`config.mk`:
```
export PLATFORM = asap7
export DESIGN_NAME = hci_thld_queue
export DESIGN_NICKNAME = d
export VERILOG_FILES = /design/src/rtl/hci_thld_queue.sv
export SDC_FILE = /design/constraint.sdc
export NUM_CORES = 2
export LEC_CHECK = 0
export BUFFER_PORTS_ARGS = -buffer_cell BUFx2_ASAP7_75t_R
export CAP_MARGIN = 40
export CORE_ASPECT_RATIO = 0.6
export CORE_MARGIN = 1.2
export CORE_UTILIZATION = 57
export CORNER = WC
export DETAILED_ROUTE_END_ITERATION = 7
export GPL_ROUTABILITY_DRIVEN = 0
export PLACE_DENSITY = 0.84
export SKIP_LAST_GASP = 1
export SLEW_MARGIN = 20
export SYNTH_ARGS = -nofsm -noshare
export SYNTH_HDL_FRONTEND = slang
export SYNTH_SLANG_ARGS = --single-unit
```
`constraint.sdc`:
```
# times in ps, capacitances in fF
create_clock -name clk_i -period 580 [get_ports clk_i]
set_input_delay 58 -clock clk_i [delete_from_list [all_inputs] [get_ports clk_i]]
set_output_delay 58 -clock clk_i [all_outputs]
set_load 10 [all_outputs]
```
`src/rtl/hci_thld_queue.sv`:
```
// Single-clock FIFO with first-word fall-through read and a programmable
// threshold trigger. The trigger counts either occupied entries (consumer-side
// queues) or free slots (producer-side queues).
module hci_thld_queue #(
    parameter int DATA_WIDTH = 32,
    parameter int DEPTH      = 64,
    parameter int THLD_WIDTH = 8,
    parameter int LIMIT_FREE = 0
) (
    input  logic                        clk_i,
    input  logic                        rst_i,
    input  logic                        clr_i,
    input  logic                        wvalid_i,
    output logic                        wready_o,
    input  logic [DATA_WIDTH-1:0]       wdata_i,
    output logic                        rvalid_o,
    input  logic                        rready_i,
    output logic [DATA_WIDTH-1:0]       rdata_o,
    input  logic [THLD_WIDTH-1:0]       thld_i,
    output logic                        thld_trig_o,
    output logic                        full_o,
    output logic                        empty_o,
    output logic [$clog2(DEPTH):0]      count_o
);

    localparam int AW = $clog2(DEPTH);
    localparam int CW = AW + 1;
    // Common width for comparing the threshold against count or free slots.
    localparam int MW = (THLD_WIDTH > CW) ? THLD_WIDTH : CW;

    logic [DATA_WIDTH-1:0] ram [DEPTH];
    logic [AW-1:0]         wptr;
    logic [AW-1:0]         rptr;
    logic [CW-1:0]         count;
    logic                  push;
    logic                  pop;
    logic [MW-1:0]         eff_thld;
    logic [MW-1:0]         level;

    // A zero threshold means "any one entry"; anything above DEPTH saturates
    // to DEPTH so the trigger stays reachable.
    function automatic logic [MW-1:0] eff_thld_f(input logic [THLD_WIDTH-1:0] t);
        logic [MW-1:0] tw;
        tw = MW'(t);
        if (tw == '0) begin
            return MW'(1);
        end else if (tw > MW'(DEPTH)) begin
            return MW'(DEPTH);
        end else begin
            return tw;
        end
    endfunction

    assign full_o   = (count == CW'(DEPTH));
    assign empty_o  = (count == '0);
    assign count_o  = count;
    // wready_o deliberately ignores rready_i: a full queue refuses a push even
    // when the same cycle pops, keeping the read path out of the write path.
    assign wready_o = !full_o;
    assign rvalid_o = !empty_o;
    assign push     = wvalid_i && wready_o;
    assign pop      = rvalid_o && rready_i;

    // Head entry is presented directly; an empty queue shows zero.
    always_comb begin
        rdata_o = '0;
        if (!empty_o) begin
            rdata_o = ram[rptr];
        end
    end

    // Threshold compare against occupancy or free slots; thld_i acts immediately.
    always_comb begin
        eff_thld = eff_thld_f(thld_i);
        level    = MW'(count);
        if (LIMIT_FREE != 0) begin
            level = MW'(CW'(DEPTH) - count);
        end
        thld_trig_o = (level >= eff_thld);
    end

    // Pointer and occupancy state; flush behaves exactly like reset and
    // discards any handshake in the same cycle.
    always_ff @(posedge clk_i) begin
        if (rst_i || clr_i) begin
            wptr  <= '0;
            rptr  <= '0;
            count <= '0;
        end else begin
            if (push) begin
                wptr <= wptr + 1'b1;
            end
            if (pop) begin
                rptr <= rptr + 1'b1;
            end
            count <= count + CW'(push) - CW'(pop);
        end
    end

    // Storage write; the array itself carries no reset.
    always_ff @(posedge clk_i) begin
        if (push && !rst_i && !clr_i) begin
            ram[wptr] <= wdata_i;
        end
    end

    // Guard the handshake rules and the occupancy bound.
    always_ff @(posedge clk_i) begin
        if (!rst_i) begin
            assert (!(push && full_o));
            assert (!(pop && empty_o));
            assert (count <= CW'(DEPTH));
        end
    end

endmodule
```
`asap7_excerpts/config.mk`:
```
# Some lines of asap7/config.mk
# A value set with ?= is a default, which the design's own settings replace.
export DONT_USE_CELLS          = *x1p*_ASAP7* *xp*_ASAP7*
export DONT_USE_CELLS          += SDF* ICG*
export PLACE_DENSITY ?= 0.60
export MIN_ROUTING_LAYER       ?= M2
export MIN_CLK_ROUTING_LAYER   ?= M4
export MAX_ROUTING_LAYER       ?= M7
```
`asap7_excerpts/tech.lef`:
```
# Some lines of asap7/lef/asap7_tech_1x_201209.lef
LAYER M1
  TYPE ROUTING ;
  DIRECTION VERTICAL ;
  PITCH 0.036 ;
  WIDTH 0.018 ;
END M1
LAYER M2
  TYPE ROUTING ;
  DIRECTION HORIZONTAL ;
  WIDTH 0.018 ;
  PITCH 0.045 0.036 ;
END M2
LAYER M3
  TYPE ROUTING ;
  DIRECTION VERTICAL ;
  PITCH 0.036 ;
  WIDTH 0.018 ;
END M3
LAYER M4
  TYPE ROUTING ;
  DIRECTION HORIZONTAL ;
  PITCH 0.048 ;
  WIDTH 0.024 ;
END M4
LAYER M5
  TYPE ROUTING ;
  DIRECTION VERTICAL ;
  PITCH 0.048 ;
  WIDTH 0.024 ;
END M5
LAYER M6
  TYPE ROUTING ;
  DIRECTION HORIZONTAL ;
  PITCH 0.064 ;
  WIDTH 0.032 ;
END M6
LAYER M7
  TYPE ROUTING ;
  DIRECTION VERTICAL ;
  PITCH 0.064 ;
  WIDTH 0.032 ;
  TYPE ROUTING ;
  DIRECTION VERTICAL ;
END M7
# Some lines of asap7/lef/asap7sc7p5t_28_R_1x_220121a.lef
SITE asap7sc7p5t
  CLASS CORE ;
  SIZE 0.054 BY 0.270 ;
END asap7sc7p5t
```
`asap7_excerpts/setRC.tcl`:
```
# Some lines of asap7/setRC.tcl
# kohm/um and fF/um, for estimates until the routed wires are extracted.
set_layer_rc -layer M2 -resistance 4.62311E-02 -capacitance 1.84542E-01
set_layer_rc -layer M3 -resistance 3.63251E-02 -capacitance 1.53955E-01
set_layer_rc -layer M4 -resistance 2.03083E-02 -capacitance 1.89434E-01
set_layer_rc -layer M5 -resistance 1.93005E-02 -capacitance 1.71593E-01
set_layer_rc -layer M6 -resistance 1.18619E-02 -capacitance 1.76146E-01
set_layer_rc -layer M7 -resistance 1.25311E-02 -capacitance 1.47030E-01
set_wire_rc -signal -resistance 3.23151E-02 -capacitance 1.73323E-01
set_wire_rc -clock -resistance 5.13971E-02 -capacitance 1.44549E-01
```
`asap7_excerpts/cells.lib`:
```
/* Parts of the Liberty data used for synthesis and timing (excerpt, values as in the source).
   Cells: for some kinds of gate, the type with the most instances after synthesis. Some cells of
   the worst setup path after layout are included. Delay tables are given for some arcs of that
   path, cut to the rows and columns near its slews and loads. Where several tables fit an arc's
   edges, the slowest sets its delay; tables that set no delay on this path are left out. Further
   tables are examples, with their first few index points only. Units and nominal conditions, the
   same in each file, are given once. Everything else is left out. */
/* asap7/lib/NLDM/asap7sc7p5t_AO_RVT_SS_nldm_211120.lib.gz */
library (asap7sc7p5t_AO_RVT_SS_nldm_211120) {
  delay_model : table_lookup;
  capacitive_load_unit (1,ff);
  leakage_power_unit : "1pW";
  time_unit : "1ps";
  voltage_unit : "1V";
  nom_temperature : 100;
  nom_voltage : 0.63;
  operating_conditions (PVT_0P63V_100C) {
    process : 1;
    temperature : 100;
    voltage : 0.63;
  }
  lu_table_template (delay_template_7x7_x1) {
    variable_1 : input_net_transition;
    variable_2 : total_output_net_capacitance;
  }
  cell (AO21x1_ASAP7_75t_R) {
    area : 0.08748;
    leakage_power () {
      value : 1595.57;
    }
    pin (Y) {
      direction : output;
      function : "(A1 * A2) + (B)";
    }
    pin (A1) {
      direction : input;
      capacitance : 0.514506;
    }
    pin (A2) {
      direction : input;
      capacitance : 0.528252;
    }
    pin (B) {
      direction : input;
      capacitance : 0.529141;
    }
  }
  cell (AO32x1_ASAP7_75t_R) {
    area : 0.11664;
    pin (Y) {
      direction : output;
      function : "(A1 * A2 * A3) + (B1 * B2)";
      timing () {
        related_pin : "A3";
        timing_sense : positive_unate;
        timing_type : combinational;
        when : "(A1 * A2 * B1 * !B2)";
        cell_rise (delay_template_7x7_x1) {
          index_1 ("10, 20");
          index_2 ("2.88, 5.76");
          values ( \
            "50.7772, 69.7804", \
            "52.9088, 71.9249" \
          );
        }
      }
    }
    pin (A1) {
      direction : input;
      capacitance : 0.466978;
    }
    pin (A2) {
      direction : input;
      capacitance : 0.382854;
    }
    pin (A3) {
      direction : input;
      capacitance : 0.431154;
    }
    pin (B1) {
      direction : input;
      capacitance : 0.415392;
    }
    pin (B2) {
      direction : input;
      capacitance : 0.373094;
    }
  }
  cell (AOI211x1_ASAP7_75t_R) {
    area : 0.17496;
    pin (Y) {
      direction : output;
      function : "(!A1 * !B * !C) + (!A2 * !B * !C)";
      timing () {
        related_pin : "B";
        timing_sense : negative_unate;
        timing_type : combinational;
        when : "(!A1 * A2 * !C)";
        cell_rise (delay_template_7x7_x1) {
          index_1 ("10, 20, 40");
          index_2 ("0.72, 1.44, 2.88");
          values ( \
            "20.5107, 27.4455, 41.1606", \
            "22.7881, 29.7859, 43.5676", \
            "26.772, 34.2965, 48.1468" \
          );
        }
      }
    }
    pin (A1) {
      direction : input;
      capacitance : 0.760731;
    }
    pin (A2) {
      direction : input;
      capacitance : 0.842862;
    }
    pin (B) {
      direction : input;
      capacitance : 0.820116;
    }
    pin (C) {
      direction : input;
      capacitance : 0.904409;
    }
  }
}
/* asap7/lib/NLDM/asap7sc7p5t_INVBUF_RVT_SS_nldm_220122.lib.gz */
library (asap7sc7p5t_INVBUF_RVT_SS_nldm_211120) {
  lu_table_template (delay_template_7x7_x1) {
    variable_1 : input_net_transition;
    variable_2 : total_output_net_capacitance;
  }
  cell (BUFx2_ASAP7_75t_R) {
    area : 0.0729;
    leakage_power () {
      value : 1885.9;
    }
    pin (Y) {
      direction : output;
      function : "A";
    }
    pin (A) {
      direction : input;
      capacitance : 0.5065;
    }
  }
  cell (BUFx6f_ASAP7_75t_R) {
    area : 0.1458;
    pin (Y) {
      direction : output;
      function : "A";
      timing () {
        related_pin : "A";
        timing_sense : positive_unate;
        timing_type : combinational;
        cell_rise (delay_template_7x7_x1) {
          index_1 ("20, 40");
          index_2 ("2.88, 5.76, 11.52");
          values ( \
            "26.0903, 29.8465, 36.5101", \
            "32.6793, 36.4116, 43.1712" \
          );
        }
      }
    }
    pin (A) {
      direction : input;
      capacitance : 1.11924;
    }
  }
}
/* asap7/lib/NLDM/asap7sc7p5t_OA_RVT_SS_nldm_211120.lib.gz */
library (asap7sc7p5t_OA_RVT_SS_nldm_211120) {
  lu_table_template (delay_template_7x7_x1) {
    variable_1 : input_net_transition;
    variable_2 : total_output_net_capacitance;
  }
  cell (OA211x2_ASAP7_75t_R) {
    area : 0.11664;
    leakage_power () {
      value : 2244.72;
    }
    pin (Y) {
      direction : output;
      function : "(A1 * B * C) + (A2 * B * C)";
      timing () {
        related_pin : "C";
        timing_sense : positive_unate;
        timing_type : combinational;
        when : "(A1 * A2 * B)";
        cell_fall (delay_template_7x7_x1) {
          index_1 ("5, 10, 20");
          index_2 ("1.44, 2.88");
          values ( \
            "55.3076, 61.622", \
            "56.8892, 63.1709", \
            "60.2558, 66.5479" \
          );
        }
      }
    }
    pin (A1) {
      direction : input;
      capacitance : 0.452518;
    }
    pin (A2) {
      direction : input;
      capacitance : 0.481403;
    }
    pin (B) {
      direction : input;
      capacitance : 0.364942;
    }
    pin (C) {
      direction : input;
      capacitance : 0.375156;
    }
  }
}
/* asap7/lib/NLDM/asap7sc7p5t_SEQ_RVT_SS_nldm_220123.lib */
library (asap7sc7p5t_SEQ_RVT_SS_nldm_220123) {
  lu_table_template (delay_template_7x7) {
    variable_1 : input_net_transition;
    variable_2 : total_output_net_capacitance;
  }
  power_lut_template (passive_power_template_7x1) {
    variable_1 : input_transition_time;
  }
  cell (DFFHQNx1_ASAP7_75t_R) {
    area : 0.2916;
    leakage_power () {
      value : 3148.24;
    }
    pin (QN) {
      direction : output;
      function : "IQN";
    }
    pin (CLK) {
      direction : input;
      capacitance : 0.446638;
      internal_power () {
        when : "(!D * !QN)";
        fall_power (passive_power_template_7x1) {
          index_1 ("5, 10, 20");
          values ( \
            "0.451302, 0.449199, 0.445102" \
          );
        }
      }
    }
    pin (D) {
      direction : input;
      capacitance : 0.524726;
    }
    ff (IQN,IQNN) {
      clocked_on : "CLK";
      next_state : "!D";
    }
  }
  cell (DFFHQNx3_ASAP7_75t_R) {
    area : 0.32076;
    pin (QN) {
      direction : output;
      function : "IQN";
      timing () {
        related_pin : "CLK";
        timing_sense : non_unate;
        timing_type : rising_edge;
        cell_fall (delay_template_7x7) {
          index_1 ("10, 20, 40");
          index_2 ("2.88, 5.76");
          values ( \
            "111.086, 123.555", \
            "114.678, 127.128", \
            "121.628, 134.066" \
          );
        }
      }
    }
    pin (CLK) {
      direction : input;
      capacitance : 0.447474;
    }
    pin (D) {
      direction : input;
      capacitance : 0.52504;
    }
    ff (IQN,IQNN) {
      clocked_on : "CLK";
      next_state : "!D";
    }
  }
}
/* asap7/lib/NLDM/asap7sc7p5t_SIMPLE_RVT_SS_nldm_211120.lib.gz */
library (asap7sc7p5t_SIMPLE_RVT_SS_nldm_211120) {
  lu_table_template (delay_template_7x7_x1) {
    variable_1 : input_net_transition;
    variable_2 : total_output_net_capacitance;
  }
  cell (NOR2x1_ASAP7_75t_R) {
    area : 0.08748;
    leakage_power () {
      value : 1352.53;
    }
    pin (Y) {
      direction : output;
      function : "(!A * !B)";
    }
    pin (A) {
      direction : input;
      capacitance : 0.940205;
    }
    pin (B) {
      direction : input;
      capacitance : 0.955654;
    }
  }
  cell (OR2x2_ASAP7_75t_R) {
    area : 0.08748;
    pin (Y) {
      direction : output;
      function : "(A) + (B)";
      timing () {
        related_pin : "B";
        timing_sense : positive_unate;
        timing_type : combinational;
        cell_fall (delay_template_7x7_x1) {
          index_1 ("10, 20, 40, 80");
          index_2 ("1.44, 2.88");
          values ( \
            "35.9717, 41.1937", \
            "38.7949, 44.0292", \
            "45.0362, 50.2291", \
            "54.9314, 60.3567" \
          );
        }
      }
    }
    pin (A) {
      direction : input;
      capacitance : 0.473034;
    }
    pin (B) {
      direction : input;
      capacitance : 0.486821;
    }
  }
  cell (OR4x1_ASAP7_75t_R) {
    area : 0.10206;
    pin (Y) {
      direction : output;
      function : "(A) + (B) + (C) + (D)";
      timing () {
        related_pin : "B";
        timing_sense : positive_unate;
        timing_type : combinational;
        cell_rise (delay_template_7x7_x1) {
          index_1 ("20, 40, 80");
          index_2 ("0.72, 1.44");
          values ( \
            "25.4623, 30.3691", \
            "31.4516, 36.4001", \
            "39.4617, 44.4662" \
          );
        }
      }
    }
    pin (A) {
      direction : input;
      capacitance : 0.553988;
    }
    pin (B) {
      direction : input;
      capacitance : 0.50988;
    }
    pin (C) {
      direction : input;
      capacitance : 0.505853;
    }
    pin (D) {
      direction : input;
      capacitance : 0.524946;
    }
  }
}
```
======== Yosys cells after proc, flatten, opt, wreduce, memory -nomap -nowiden ========
Memories as Yosys holds them, arrays and structs flattened. A register that Yosys moved wholly into a read port is not among the register bits.
Cells that the tools add are included.
operators by class
  mux-type cells .......................... 7
  $add $sub $neg .......................... 4
  $lt $le $gt $ge ......................... 2
  reductions and logical operators ........ 11
  eq/ne operators ......................... 1
operators by type and width
  cell                                                                  number
  32-bit 2-to-1 mux                                                     1
  8-bit 2-to-1 mux                                                      2
  6-bit by 1-bit adder with 6-bit output, second input constant         2
  6-bit 2-to-1 mux                                                      2
  7-bit by 8-bit >= comparator with 1-bit output                        1
  8-bit by 7-bit > comparator with 1-bit output, second input constant  1
  8-bit zero test                                                       1
  7-bit by 1-bit adder with 7-bit output                                1
  7-bit equality test, second input constant                            1
  7-bit zero test                                                       1
  7-bit by 1-bit subtractor with 7-bit output                           1
  1-bit logical AND                                                     4
  1-bit zero test                                                       4
  1-bit 2-to-1 mux                                                      2
  1-bit logical OR                                                      1
word-level totals
  memories kept ........................... 1
  input port bits ......................... 45
  bits in registers ....................... 19
  logic and storage cells ................. 29
  output and inout port bits .............. 44
  bits in writable memories ............... 2048
memories
  memory  depth  width  rd ports  clocked after Yosys merged registers in  write ports  line  RTL
  ram     64     32     1         1                                        1            31    logic [DATA_WIDTH-1:0] ram [DEPTH];

======== Depth between registers and ports, before layout ========
  depth after elaboration ................. 7
  depth in mapped cells ................... 13
  gate-level depth less buffers ........... 10

======== Worst setup path before layout ========
Ideal clock, no wire load.
  kind .................................... reg-to-output
  from .................................... register count[1], in the netlist count_o[1]
  to ...................................... output port rdata_o[10]
  cell stages (with the launch flop) ...... 10
  required time ........................... 522.0 ps
  buffers on the path ..................... 5
  arrival time ............................ 581.1 ps
  setup slack ............................. -59.1 ps
  cells stage by stage .................... DFFHQNx1 BUFx6f AND3x2 AND3x1 BUFx2 INVx1 BUFx2 BUFx2 BUFx2 AND4x1
between the ends
  word-level cells in the longest chain between the ends .. 2
RTL lines
  what                    line  RTL
  start, declared         34    logic [CW-1:0] count;
  start signal, assigned  96    count <= count + CW'(push) - CW'(pop);
  7-bit zero test         55    assign empty_o = (count == '0);
  net empty_o             22    output logic empty_o,
  32-bit 2-to-1 mux       67    if (!empty_o) begin
  end, declared           18    output logic [DATA_WIDTH-1:0] rdata_o,
The timed path passes the listed nets, and every way through them passes these cells.

======== The excerpt's cells in the synthesized netlist ========
instances and area
  cell type                      number  area (um^2)
  AO21x1                         2459    215.113
  DFFHQNx1                       2073    604.487
  NOR2x1                         2059    180.121
  BUFx2                          819     59.705
  OA211x2                        710     82.814
  OR2x2                          183     16.009
  OR4x1                          92      9.390
  AOI211x1                       86      15.047
  BUFx6f                         33      4.811
  AO32x1                         17      1.983
  types not in the excerpt (33)  2434    209.150
  all cells                      10965   1398.630

======== Worst setup path after layout, arc by arc ========
Extracted parasitics: loads include the wires, and delays are computed at the effective capacitance, not at the whole load.
start of the path
  kind .................................... reg-to-output
  launch clock arrival .................... 143.8 ps
arc by arc
  cell type  timing arc  edges         input wire delay (ps)  input slew (ps)  fanout  load capacitance (fF)  arc delay (ps)
  DFFHQNx3   CLK to QN   rise to fall  0.0                    24.1             2       3.46                   118.6
  BUFx12f    A to Y      fall to fall  0.2                    54.6             5       16.94                  42.7
  BUFx12f    A to Y      fall to fall  7.3                    35.4             16      22.02                  36.5
  BUFx12f    A to Y      fall to fall  14.4                   55.0             12      10.48                  42.0
  BUFx4f     A to Y      fall to fall  1.7                    20.3             9       6.79                   37.2
  OR2x2      B to Y      fall to fall  0.8                    25.2             1       0.62                   37.4
  OA211x2    C to Y      fall to fall  0.1                    13.9             1       1.15                   56.9
  AOI211x1   B to Y      fall to rise  0.1                    22.5             1       1.88                   34.4
  OR4x1      B to Y      rise to rise  0.4                    60.7             1       0.74                   35.7
  AO32x1     A3 to Y     rise to rise  0.1                    17.0             1       3.89                   58.3
  OA21x2     A1 to Y     rise to rise  1.7                    67.1             1       3.19                   55.3
  BUFx6f     A to Y      rise to rise  1.3                    33.1             1       10.18                  38.7
at the end point
  arrival time ............................ 766.7 ps
  required time ........................... 522.0 ps
  setup slack ............................. -244.7 ps

==> summary.md <==
Synthesis produced a netlist with a net count of 11,000. Data on the critical path is required at its endpoint by 522 ps. Number of buffers inserted by port buffering: 88.

After layout, the worst path uses 142% of the clock period. The worst max-slew margin expressed relative to the limit came out at 26.1%. Of the synthesized area, sequential elements account for 43.2%. The final reports fail on setup timing. In this run the worst path has a maximum fanout of 16. The worst setup path is launched from a flop.

CTS built an H-tree with a depth of 3. The detailed router finished its first iteration with 3,052 violations. The maximum buffer depth of the clock tree was 3; the max-cap check violation count was 0. Based on the critical path, the design can be clocked at up to 1210 MHz. The tools report the number of rows in the core area as 141.

Dividing the detail-routed wire length by the instance count gives 3.29 um. Entering global routing, the biggest net connects 65 pins. In this run the worst hold path is classified as input pin to flop.

The number of antenna diodes in the final layout is 0. Summed over all cells, the static leakage comes to 22,200 nW. Fill cells in the final layout number 10,500. The register clock-pin slew on the reported worst setup and hold paths is 25 ps. The number of primary I/O pins was 89. Clock skew on the completed layout was measured at 20.4 ps. Routed via count divided by cell count: 8.91.

The number of failing hold endpoints at the final stage came out at 0. The run gives 0 as the max-slew violation count. After detailed routing, the number of remaining DRC violations is 0.

Setup repair after global routing could not meet its margin everywhere. The run finished, with violations left. The logs give 1 for the number of synthesis warnings and 0 for the number of nets still failing antenna checks after routing. The die is 66.3 um wide. Standard cell core area: 2430 um^2. The multi-input combinational cells in the finished layout cover a total of 676 um^2. For the slack of the critical path, the log shows -245 ps.

Via count of the first global-routing pass: 88,200. Cells with a size suffix above 1 make up 24.8% of the layout. For this design, the sink count on the clock tree is 2,073. For this run, the total global-route usage over all layers was measured as 16.0%. The transition at the pin with the smallest max-transition slack is 237 ps.

The pre-antenna-repair detailed-routing pass consisted of 5 iterations. After detailed routing, the total wire length is 37,700 um. Relative to the synthesized area, the layout overhead comes to 6.68%. The synthesized design contains 2,073 register bits.

In this run, distinct cell masters in the synthesized netlist total 43. TritonCTS built the clock tree. By startpoint and endpoint, the worst setup path is classified as flop to output port. The global-route wire length before repair is 53,800 um, and the sequential cell area is 605 um^2.

For this design the ratio of total power to cell area is 4820 nW/um^2. The later pin in the worst-skew pair is clocked with a latency of 150 ps. The worst path in the final design needs a cycle of 825 ps, including I/O delays and setup.

Die area: 2700 um^2. The floorplan step set the die height to 40.8 um. STA classifies the critical path endpoint as an output port. The overall power of the completed layout came out at 7.18 mW.

The tools report the clock root buffer as BUFx16f. The data arrival at the endpoint of the critical path was 767 ps. After the last flow step, the layout net total stands at 11,000.

The starting utilization of the core area is 57.5%. The worst-case IR drop observed on VDD is 0.00431 V. Dividing the synthesized area by the synthesized cell count gives 0.128 um^2.

The tools report the setup slack after placement as -125 ps. The CTS buffer count was 97; the post-synth design cell area was 1400 um^2. The total via count in the routed design was 102,000; the number of instances in the synthesized netlist was 11,000.

Summed over all layers, the global routing overflow is 0. Setup violations remaining at the end of the flow were counted as 40. The half-perimeter wire length after placement came out at 25,700 um.
cells in the final DEF, fill, tap and decap left out, types with 15 or more instances in the layout:
master    Yosys  final
AO21x1     2459   2453
DFFHQNx1   2073   2067
NOR2x1     2059   2054
OA211x2     710    710
NAND2x1     629    627
INVx1       570    563
AND2x2      390    376
BUFx2       819    360
BUFx6f       33    287
OR2x2       183    183
BUFx3        80    159
OR3x1       143    143
BUFx24        0    113
AO21x2      102    108
OR4x1        92     92
AOI211x1     86     86
BUFx12f      25     79
OA21x2       61     61
AND3x1       57     51
BUFx5         0     46
OAI21x1      43     43
AOI21x1      42     42
BUFx4f      144     37
BUFx10        0     28
OA33x2       26     26
AO33x2       25     25
AO32x1       17     17
INVx3         0     15
AND2x4        0     15
report_power, final:
part / leakage [nW] / internal, mW / total, mW / switching (mW)
Combinational: 14000 / 0.398 / 0.885 / 0.473
Clock: 1270 / 1.69 / 2.86 / 1.17
Sequential: 6900 / 3.40 / 3.44 / 0.0338
Total: 22200 / 5.49 / 7.18 / 1.68
metal layers:
layer  vias up  global-route usage (%)  routed length [um]  share of wire [%]
M7           -                  0.0552                  19              0.050
M6          10                  0.0382                 119               0.32
M5          74                    2.43                 923                2.4
M4         866                    8.18                8570                 23
M3       10200                    29.6               16500                 44
M2       54400                    38.4               11600                 31
M1       36400                       -                   -                  -
path summary, 6_finish.rpt:
| path | from | endpoint | slack, ps | cells past startpoint |
|---|---|---|---|---|
| hold / removal | wdata_i[9] | ram[28][9] | 21 | 2 |
| setup / recovery | flop | rdata_o[15] | -245 | 11 |
| hold reg to reg | rptr[1] | flop | 101 | 2 |
| setup reg to reg | count_o[1] | ram[58][24] | -5 | 10 |
cell type report:
type | count | share of cell area [%]
clock inverters | 32 | 0.264
repair buffers | 976 | 7.69
multi-input cells | 7220 | 45.3
inverters | 572 | 1.71
clock buffers | 144 | 3.65
well taps | 425 | 0.831
flip-flops and latches | 2073 | 40.5
state kept, by name, indices dropped and copies added, names as in the netlist, named ones only:
signal and cells:
ram 2048, rptr 6, count_o 7, wptr 6
cells by family (layout without fill, tap and decap cells):
family,Yosys count,after routing,synth area share (%)
buffers and inverters,1673,1724,8.58
xor gates and xnor gates,12,12,0.138
adders and majority gates,1,1,0.0146
DFF,2073,2073,43.2
AOI/OAI and AO/OA,3604,3604,25.3
and+or+nand+nor,3602,3603,22.7
timing repair:
action                                 CTS  global route
pin swaps                               24            28
hold buffers                            38             3
setup buffers                           24             7
setup endpoints to repair              347           653
gates resized for setup                245           152
gates cloned                             9             6
endpoints found under the hold margin  423            43
synth_stat cells:
library cell / count / area (um^2)
AND2x2: 390 / 34.1
AND3x1: 57 / 4.99
AND3x2: 9 / 0.919
AND4x1: 16 / 1.63
AND4x2: 5 / 0.583
AND5x1: 2 / 0.233
AO21x1: 2459 / 215
AO21x2: 102 / 10.4
AO221x1: 14 / 2.04
AO22x1: 1 / 0.131
AO31x2: 2 / 0.467
AO32x1: 17 / 1.98
AO33x2: 25 / 3.65
AOI211x1: 86 / 15.0
AOI21x1: 42 / 4.90
AOI22x1: 1 / 0.146
BUFx12f: 25 / 6.56
BUFx2: 819 / 59.7
BUFx3: 80 / 7.00
BUFx4f: 144 / 16.8
BUFx6f: 33 / 4.81
DFFHQNx1: 2073 / 604
FAx1: 1 / 0.204
INVx1: 570 / 24.9
INVx2: 1 / 0.0583
INVx5: 1 / 0.102
NAND2x1: 629 / 55.0
NAND3x1: 9 / 1.44
NOR2x1: 2059 / 180
OA211x2: 710 / 82.8
OA21x2: 61 / 6.23
OA221x2: 2 / 0.467
OA222x2: 2 / 0.350
OA22x2: 3 / 0.437
OA33x2: 26 / 3.79
OAI21x1: 43 / 5.02
OAI22x1: 8 / 1.17
OR2x2: 183 / 16.0
OR3x1: 143 / 12.5
OR4x1: 92 / 9.39
OR5x1: 8 / 0.933
XNOR2x2: 8 / 1.28
XOR2x2: 4 / 0.642
critical path, stage by stage (launching register included):
cell and delay [ps]:
DFFHQNx3 119, BUFx12f 43, BUFx12f 37, BUFx12f 42, BUFx4f 37, OR2x2 37, OA211x2 57, AOI211x1 34
OR4x1 36, AO32x1 58, OA21x2 55, BUFx6f 39
stage by stage:
step	hold slack (ps)	std cells	util, %	TNS, ps	instance area [um^2]
after global routing	12.3	11400	61.4	-8080	1490
after CTS	2.18	11400	61.0	-7647	1480
after floorplan	79.0	11000	-	-49.4	1400
after global placement	99.7	11200	57.9	-3644	1410
final	21.2	11400	61.4	-7384	1490
after detailed placement	100	11200	57.9	-3694	1410
Power figures use the tool's default switching activity.
